`src/rtl/byte_stream_comparator.sv`:
```
// MSB-first serial comparator of two byte streams with cascade eq/gt outputs.
// Optional feature macro BYTE_CMP_SIGNED_MSB_EN: first accepted byte compared as two's complement.
module byte_stream_comparator #(
  parameter int MAX_BYTES = 4
) (
  input  logic       clk,
  input  logic       rst,
  input  logic       start,
  input  logic [7:0] a_byte,
  input  logic [7:0] b_byte,
  input  logic       byte_valid,
  input  logic       last,
  output logic       byte_ready,
  output logic       busy,
  output logic       done,
  output logic       eq_out,
  output logic       gt_out,
  output logic       overrun
);

  // state | meaning
  // IDLE  | waiting for start, previous result held
  // RUN   | accepting byte pairs, MSB first
  // DONE  | one-cycle result-final pulse
  typedef enum logic [1:0] {IDLE, RUN, DONE} state_t;

  localparam int CW = $clog2(MAX_BYTES + 1);

  state_t        r_state;
  logic [CW-1:0] r_count;
  logic          w_byte_eq;
  logic          w_byte_gt;
  logic          w_final_cnt;

  assign w_byte_eq   = (a_byte == b_byte);
  assign w_final_cnt = (r_count == CW'(MAX_BYTES - 1));

`ifdef BYTE_CMP_SIGNED_MSB_EN
  logic w_first;
  assign w_first   = (r_count == '0);
  assign w_byte_gt = w_first ? ($signed(a_byte) > $signed(b_byte)) : (a_byte > b_byte);
`else
  assign w_byte_gt = (a_byte > b_byte);
`endif

  always_ff @(posedge clk or posedge rst) begin
    if (rst) begin
      r_state    <= IDLE;
      r_count    <= '0;
      eq_out     <= 1'b1;
      gt_out     <= 1'b0;
      overrun    <= 1'b0;
      done       <= 1'b0;
      byte_ready <= 1'b0;
      busy       <= 1'b0;
    end else begin
      done <= 1'b0;
      case (r_state)
        IDLE: begin
          if (start) begin
            r_state    <= RUN;
            r_count    <= '0;
            eq_out     <= 1'b1;
            gt_out     <= 1'b0;
            overrun    <= 1'b0;
            byte_ready <= 1'b1;
            busy       <= 1'b1;
          end
        end
        RUN: begin
          if (byte_valid) begin
            // once a difference is seen the decision is frozen
            if (eq_out) begin
              eq_out <= w_byte_eq;
              gt_out <= w_byte_gt;
            end
            if (r_count != CW'(MAX_BYTES)) r_count <= r_count + 1'b1;
            if (last || w_final_cnt) begin
              r_state    <= DONE;
              done       <= 1'b1;
              byte_ready <= 1'b0;
              overrun    <= ~last;
            end
          end
        end
        DONE: begin
          r_state <= IDLE;
          busy    <= 1'b0;
        end
        default: begin
          r_state    <= IDLE;
          byte_ready <= 1'b0;
          busy       <= 1'b0;
        end
      endcase
    end
  end

endmodule

```
`config.mk`:
```
export PLATFORM = ihp-sg13g2
export DESIGN_NAME = byte_stream_comparator
export DESIGN_NICKNAME = d
export VERILOG_FILES = /design/src/rtl/byte_stream_comparator.sv
export SDC_FILE = /design/constraint.sdc
export NUM_CORES = 1
export LEC_CHECK = 0
export BUFFER_PORTS_ARGS = -buffer_cell sg13g2_buf_2
export CORE_AREA = 22 22 85 88
export CTS_CLUSTER_SIZE = 5
export DETAILED_ROUTE_END_ITERATION = 10
export DIE_AREA = 0 0 107 110
export PLACE_DENSITY = 0.52
export SLEW_MARGIN = 20
export SYNTH_ARGS = -nofsm -noshare
export SYNTH_HDL_FRONTEND = slang
export SYNTH_SLANG_ARGS = --single-unit
export TNS_END_PERCENT = 30
```
`constraint.sdc`:
```
create_clock -name clk -period 1 [get_ports clk]
set_input_delay 0.1 -clock clk [delete_from_list [all_inputs] [get_ports clk]]
set_output_delay 0.1 -clock clk [all_outputs]
set_load 0.05 [all_outputs]
```
==> impl_metrics.ini, run 1 <==
[sta]
fin_setup_tns_ps = 0
rsz0062_at_grt = no
finalClockSkew_ps = 3.61
hold_ws_ps = 124
period_minus_slack_ps = 851
tightest_slew_ps = 188
drv_slew = 0
fmax_mhz = 1170
max_slew_margin_pct = 92.5
setup_slack_ps = 149
fanout_violations = 0
setup_viol = 0
post-route-period-util_pct = 85.1
hold_viol_final = 0

[route]
initialDrtViolationCount = 48
final_antenna_net_count = 0
post_drt_wl_per_cell_um = 20.5
drc_errors = 0
vias = 699
wl_mm = 2.61
drt-vias-per-instance = 5.50
drt_first_pass_iters = 4

[placement]
gp_congestion = 0.528
hpwl_mm = 2.24
place_ws_ps = 115
portBuffers = 26

[pwr]
p_leak_nw = 157
ir_drop_mv = 4.10
p_total_mw = 1.63
powerDensity_nw_per_um2 = 1010

[global_route]
grt_pass1_wl_mm = 4.10
grt_pass1_vias = 716
grt_overflow_total = 0
groute.usage.overall_pct = 3.22
grt_max_degree = 9
grt_antenna_before_repair = 0

[yosys]
synth_area_um2 = 1320
yosysMostFrequentCell = inv_1
synth_top_area_share_pct = 40.9
yosysSeqAreaShare_pct = 40.9
synth_common_cells = inv_1, o21ai_1, dfrbpq_1
syn_inst = 93
syn-mean-instance-area_um2 = 14.2
synth.area.top_cells = dfrbpq_1, xor2_1, o21ai_1
yosys_warnings = 1
synth_cell_types = 22
synth_top_cell_by_area = dfrbpq_1
syn_nets = 114
synthFlopType = dfrbpq_1
synth-seq-cells = 11

[critical_path]
path_class = reg2reg
cp-end-kind = flip-flop
cp.required_ps = 1060
arrival_ps = 910
crit_fanout = 5
critPathLaunchType = flip-flop

[cts]
post_cts_resized = 0
holdBufCountCts = 0
clockBufferDepth = 2
cts.htree.levels = 1
clkTransAtPathRegs_ps = 70
cts_tree = built
clock_latency_ps = 170
clockRootBuffer = buf_2
clkSinkCount = 11
cts_buffers = 3
cts_setup_buffers = 0

[floorplan]
num_tap_cells = 0
die_h_um = 110
core_um2 = 4040
io_pins = 27
die_x_um = 107
initial_core_util_pct = 32.6
rows = 17
die-area_um2 = 11800

[layout]
nets = 149
final_layout_size_suffix_gt1_share_pct = 26.0
antennaDiodeCount = 0
area_delta_synth_final_pct = 22.7
fillers = 269

[job]
maxCapViolations = 0

[status]
status = finished clean

[hold_path]
hold_path.class = in2reg
==> layout by cell type, fill, tap and decap left out, types with 4 or more instances in the layout <==
cell and n:
dfrbpq_1 11, inv_1 14, nand2b_1 9, a21oi_1 5
xor2_1 8, buf_1 4, o21ai_1 12, buf_2 30
nand2_1 7, nor3_1 4, a21o_1 4, nor2_1 5
==> sequential cells by signal, summed over array words and instances, names as in the netlist <==
name / count
byte_ready: 1
r_count: 3
overrun: 1
r_state: 2
gt_out: 1
done: 1
busy: 1
eq_out: 1
==> area by class of cell <==
class                   instances  area, um2  area share (%)
clock buffers                   3       27.2            1.68
flip-flops and latches         11        539            33.3
clock inverters                 1       5.44           0.337
multi-input cells              68        700            43.3
repair buffers                 31        274            16.9
inverters                      13       70.8            4.38
==> worst paths after layout <==
path | from | slack (ps) | to | depth (start not counted)
worst max-delay path | r_state[0] | 150 | r_count[1] | 5
worst min-delay path | byte_valid | 120 | r_state[1] | 3
worst max register to register | r_state[0] | 150 | r_count[1] | 5
worst min register to register | overrun | 310 | overrun | 2
max in group asynchronous | rst | 550 | busy | 3
min in group asynchronous | rst | 280 | byte_ready | 2
==> power breakdown <==
part | switching, mW | total [mW] | internal [mW]
logic | 0.367 | 0.592 | 0.226
registers | 0.0765 | 0.883 | 0.807
clock network | 0.0956 | 0.159 | 0.0631
total | 0.539 | 1.63 | 1.10
==> kinds of logic after synthesis <==
group                     after synthesis  share of synthesized area, %
xor gates and xnor gates                8                          8.82
DFF                                    11                          40.9
buffers and inverters                  14                          5.92
and+or+nand+nor                        34                          23.8
AOI/OAI and AO/OA                      26                          20.5
==> critical path: stages (launching register included) <==
cell and delay (ps):
dfrbpq_1 230, nand2_1 90, buf_1 110, a21o_1 150
o21ai_1 110, o21ai_1 50
==> through the flow <==
| stage | area (um2) | util, % | cells |
|---|---|---|---|
| floorplan | 1320 | - | 93 |
| global placement | 1580 | 39.2 | 123 |
| detailed placement | 1580 | 39.2 | 123 |
| CTS | 1620 | 40.0 | 127 |
| global route | 1620 | 40.0 | 127 |
| finish | 1620 | 40.0 | 127 |
==> metal layers <==
layer | global-route usage [%] | vias up | part of all wire, % | wire (um)
Metal3 | 5.41 | 6 | 47 | 1220
Metal5 | 0 | - | 0.15 | 4
Metal2 | 7.68 | 303 | 53 | 1380
Metal4 | 0 | 2 | 0.50 | 13
Metal1 | - | 388 | - | -
Power figures use the tool's default switching activity.
==> run 2: changes to the inputs <==
--- a/config.mk
+++ b/config.mk
@@ -10,6 +10,7 @@
 export CTS_CLUSTER_SIZE = 5
 export DETAILED_ROUTE_END_ITERATION = 10
 export DIE_AREA = 0 0 107 110
+export HOLD_SLACK_MARGIN = 0.15
 export PLACE_DENSITY = 0.52
 export SLEW_MARGIN = 20
 export SYNTH_ARGS = -nofsm -noshare
==> impl_metrics.ini, run 2 (synthesis gave the netlist of run 1 again) <==
[route]
wl_mm = 2.64
final_antenna_net_count = 0
post_drt_wl_per_cell_um = 20.4
drt_first_pass_iters = 4
vias = 702
initialDrtViolationCount = 36
drt-vias-per-instance = 5.44
drc_errors = 0

[floorplan]
core_um2 = 4040
die_x_um = 107
die_h_um = 110
num_tap_cells = 0
rows = 17
die-area_um2 = 11800
initial_core_util_pct = 32.6
io_pins = 27

[placement]
portBuffers = 26
place_ws_ps = 115
gp_congestion = 0.528
hpwl_mm = 2.24

[pwr]
ir_drop_mv = 4.11
p_total_mw = 1.65
powerDensity_nw_per_um2 = 995
p_leak_nw = 155

[sta]
fanout_violations = 0
finalClockSkew_ps = 2.88
fmax_mhz = 1060
hold_viol_final = 0
tightest_slew_ps = 188
rsz0062_at_grt = no
setup_viol = 0
post-route-period-util_pct = 94.3
max_slew_margin_pct = 92.5
fin_setup_tns_ps = 0
drv_slew = 0
setup_slack_ps = 56.9
period_minus_slack_ps = 943

[global_route]
grt_pass1_vias = 721
grt_pass1_wl_mm = 4.14
grt_overflow_total = 0
grt_antenna_before_repair = 0
groute.usage.overall_pct = 3.24
grt_max_degree = 9

[layout]
final_common_cell = buf_2
largest_register_ffs = 3
nets = 151
layout_common_cells = buf_2, inv_1, o21ai_1, dfrbpq_1, nand2b_1
seq_area_um2 = 539
final_core_util_pct = 41.0
final_layout_size_suffix_gt1_share_pct = 27.1
area_delta_synth_final_pct = 25.6
fillers = 266
antennaDiodeCount = 0
multi_input_area_um2 = 704
regMostFlops = r_count
reg.largest.list = r_count: 3 flops, r_state: 2 flops

[critical_path]
cp.required_ps = 1060
critPathMaxStageDelay_ps = 340
cp_cell_sequence = dlygate4sd3_1 > buf_2 > nand2_2 > buf_2 > a21o_1 > o21ai_1 > o21ai_1
critPathLaunch = byte_valid
arrival_ps = 1000
r2r_slack_ps = 140
critPathLaunchType = input port
reg2reg_from = r_state[0]
path_class = in2reg
cp-end-kind = flip-flop
crit_fanout = 4
crit_slowest_cell = dlygate4sd3_1

[cts]
cts_setup_buffers = 0
cts.htree.levels = 1
clock_latency_ps = 160
clockRootBuffer = buf_2
clkTransAtPathRegs_ps = 70
cts_buffers = 3
cts_tree = built
clkSinkCount = 11
clockBufferDepth = 2

[status]
status = finished clean

[hold_path]
hold_path.class = in2reg
hold_start = b_byte[7]

[job]
maxCapViolations = 0
-- run 2: layout make-up --
cell class	instances	area share [%]
flip-flops and latches	11	32.6
multi-input cells	68	42.5
inverters	13	4.28
clock buffers	3	1.64
repair buffers	33	18.6
clock inverters	1	0.329
-- run 2: path summary, 6_finish.rpt --
check                                   to  cells after the start
worst min register to register     overrun                      2
worst min-delay path                gt_out                      4
max in group asynchronous           gt_out                      3
min in group asynchronous       byte_ready                      2
worst max register to register  r_count[2]                      5
worst max-delay path            r_count[1]                      7
-- run 2: critical path: cells and delay by family --
family | cells | cell delay (ps)
buf+inv | 3 | 530
compound gates | 3 | 290
simple gates | 1 | 70
-- run 2: metrics by stage --
step           instances  hold slack, ps  instance area [um2]
2_1_floorplan         93             201                 1320
4_1_cts              129             196                 1650
6_report             129             197                 1650
5_1_grt              129             208                 1650
3_3_place_gp         123             284                 1580
3_5_place_dp         123             290                 1580
-- run 2: repair_timing --
action | 4_1_cts | 5_1_grt
hold buffers | 2 | 0
hold endpoints to repair | 4 | 0
resized for setup | 0 | 2
setup endpoints to repair | 0 | 2
-- run 2: power breakdown --
group          internal (mW)  total (mW)  switching (mW)
logic                  0.233       0.602           0.370
clock network         0.0631       0.159          0.0954
registers              0.807       0.885          0.0784
total                   1.10        1.65           0.543
-- run 2: routing by layer --
layer	up-vias	wire length, um	track usage [%]
Metal1	391	-	-
Metal2	303	1390	7.76
Metal3	6	1220	5.45
Metal4	2	19	0
Metal5	-	4	0
==> run 3: changes to the inputs <==
--- a/config.mk
+++ b/config.mk
@@ -5,6 +5,7 @@
 export SDC_FILE = /design/constraint.sdc
 export NUM_CORES = 1
 export LEC_CHECK = 0
+export ABC_AREA = 1
 export BUFFER_PORTS_ARGS = -buffer_cell sg13g2_buf_2
 export CORE_AREA = 22 22 85 88
 export CTS_CLUSTER_SIZE = 5
@@ -12,6 +13,7 @@
 export DIE_AREA = 0 0 107 110
 export HOLD_SLACK_MARGIN = 0.15
 export PLACE_DENSITY = 0.52
+export RECOVER_POWER = 100
 export SLEW_MARGIN = 20
 export SYNTH_ARGS = -nofsm -noshare
 export SYNTH_HDL_FRONTEND = slang
==> impl_metrics.ini, run 3 <==
[status]
status = finished clean

[pwr]
powerDensity_nw_per_um2 = 1160
p_leak_nw = 155
ir_drop_mv = 3.67
p_total_mw = 1.86

[sta]
hold_viol_final = 0
drv_slew = 0
tightest_slew_ps = 222
post-route-period-util_pct = 91.0
fanout_violations = 0
finalClockSkew_ps = 3.68
hold_ws_ps = 186
setup_slack_ps = 89.8
fmax_mhz = 1100
setup_viol = 0
max_slew_margin_pct = 91.1
period_minus_slack_ps = 910
fin_setup_tns_ps = 0

[cts]
clkSinkCount = 11
clock_latency_ps = 160
cts_buffers = 3
clkTransAtPathRegs_ps = 70
clockBufferDepth = 2
clockRootBuffer = buf_2
cts.htree.levels = 1
cts_tree = built

[route]
drt-vias-per-instance = 4.86
drt_first_pass_iters = 4
vias = 680
initialDrtViolationCount = 21
metal2Wirelength_mm = 1.56
top_layer = Metal4
wl_metal4_um = 21
post_drt_wl_per_cell_um = 18.6
wl_mm = 2.61
metal3_length_mm = 1.02
drc_errors = 0
final_antenna_net_count = 0

[critical_path]
cp-end-kind = flip-flop
cp.required_ps = 1040
arrival_ps = 950
critical-path-top-delay-family = simple AND/OR/NAND/NOR gates
crit_slowest_cell = dfrbpq_2
reg2reg_from = r_state[0]
critPathLaunch = r_state[0]
cp_cell_sequence = o21ai_1 > nand2_2 > inv_1 > nand2_2 > inv_1 > nand3_1 > o21ai_1
r2r_slack_ps = 90
critPathBufInv = 2
critPathLaunchType = flip-flop
path_class = reg2reg
critPathMaxStageDelay_ps = 230
crit_fanout = 6

[yosys]
syn-mean-instance-area_um2 = 12.4
synth_common_cells = nand2_1, inv_1, nor2_1
synth_area_um2 = 1290
yosys_warnings = 1
synthFlopType = dfrbpq_1
synth-seq-cells = 11
synth_top_cell_by_area = dfrbpq_1
yosysMostFrequentCell = nand2_1
synth_cell_types = 20
syn_inst = 104
yosysSeqAreaShare_pct = 41.7
synth_top_area_share_pct = 41.7
syn_nets = 125
synth.area.top_cells = dfrbpq_1, nand2_1, nor2_1

[global_route]
grt_antenna_before_repair = 0
grt_pass1_wl_mm = 4.06
grt_overflow_total = 0
grt_max_degree = 7
groute.usage.overall_pct = 3.21
grt_pass1_vias = 714

[layout]
reg.largest.list = r_count: 3 flops, r_state: 2 flops
multi_input_area_um2 = 624
fin_area_um2 = 1610
seq_area_um2 = 541
largest_register_ffs = 3
fillers = 279
layout_common_cells = nand2_1, buf_2, inv_1, nor2_1, buf_1
antennaDiodeCount = 0
regMostFlops = r_count
final_layout_size_suffix_gt1_share_pct = 25.0
nets = 162
instances_no_fill = 140
final_core_util_pct = 39.7
area_delta_synth_final_pct = 24.1
final_common_cell = nand2_1

[floorplan]
io_pins = 27
die-area_um2 = 11800
die_x_um = 107
core_um2 = 4040
initial_core_util_pct = 32.0
die_h_um = 110
num_tap_cells = 0
rows = 17

[placement]
place_ws_ps = 69.7
placed_cell_area_um2 = 1550
dpl.cell_count = 132
gp_congestion = 0.503
portBuffers = 26
hpwl_mm = 2.16

[job]
maxCapViolations = 0

[hold_path]
hold_path.class = in2reg
hold_start = start
-- run 3: changes by cell type after synthesis, sizes merged, moves of 4 or more --
cell and delta:
o21ai -7, inv +9, nand2b -4, xor2 -8, nand2 +19, nor2 +11
-- run 3: what timing repair did --
action / in CTS / in global routing
endpoints found under the hold margin: 1 / 0
endpoints found under the setup margin: 0 / 5
setup buffers: 0 / 3
hold buffers: 1 / 0
resized for setup: 0 / 1
-- run 3: worst paths after layout --
check	depth (start not counted)	endpoint
max	7	r_count[2]
min	4	busy
max reg2reg	7	r_count[2]
min reg2reg	2	byte_ready
max in group asynchronous	3	r_count[1]
min in group asynchronous	2	r_state[0]
-- run 3: routing by layer --
layer	GRT usage, %	vias to the layer above
Metal4	0	0
Metal1	-	402
Metal3	4.94	4
Metal2	8.25	274
Metal5	0	-
-- run 3: worst min-delay path: stages --
cell and delay, ps:
buf_2 60, inv_1 40, nor3_1 50, a21o_1 80
-- run 3: cell families (layout without fill, tap and decap cells) --
logic type / after synthesis / count (layout) / share of synthesized area [%]
and+or+nand+nor: 56 / 56 / 36.0
xor gates and xnor gates: 1 / 1 / 1.12
DFF: 11 / 11 / 41.7
AOI/OAI and AO/OA: 14 / 14 / 11.1
buffers and inverters: 22 / 58 / 10.1
-- run 3: final cells by class --
class / instances / share of cell area [%]
clock buffers: 3 / 1.69
inverters: 22 / 8.14
clock inverters: 1 / 0.339
flip-flops and latches: 11 / 33.7
repair buffers: 32 / 17.3
multi-input cells: 71 / 38.9
-- run 3: power breakdown --
| part | total (mW) | internal (mW) | switching, mW |
|---|---|---|---|
| Clock | 0.152 | 0.0629 | 0.0890 |
| Combinational | 0.756 | 0.252 | 0.505 |
| Sequential | 0.952 | 0.874 | 0.0775 |
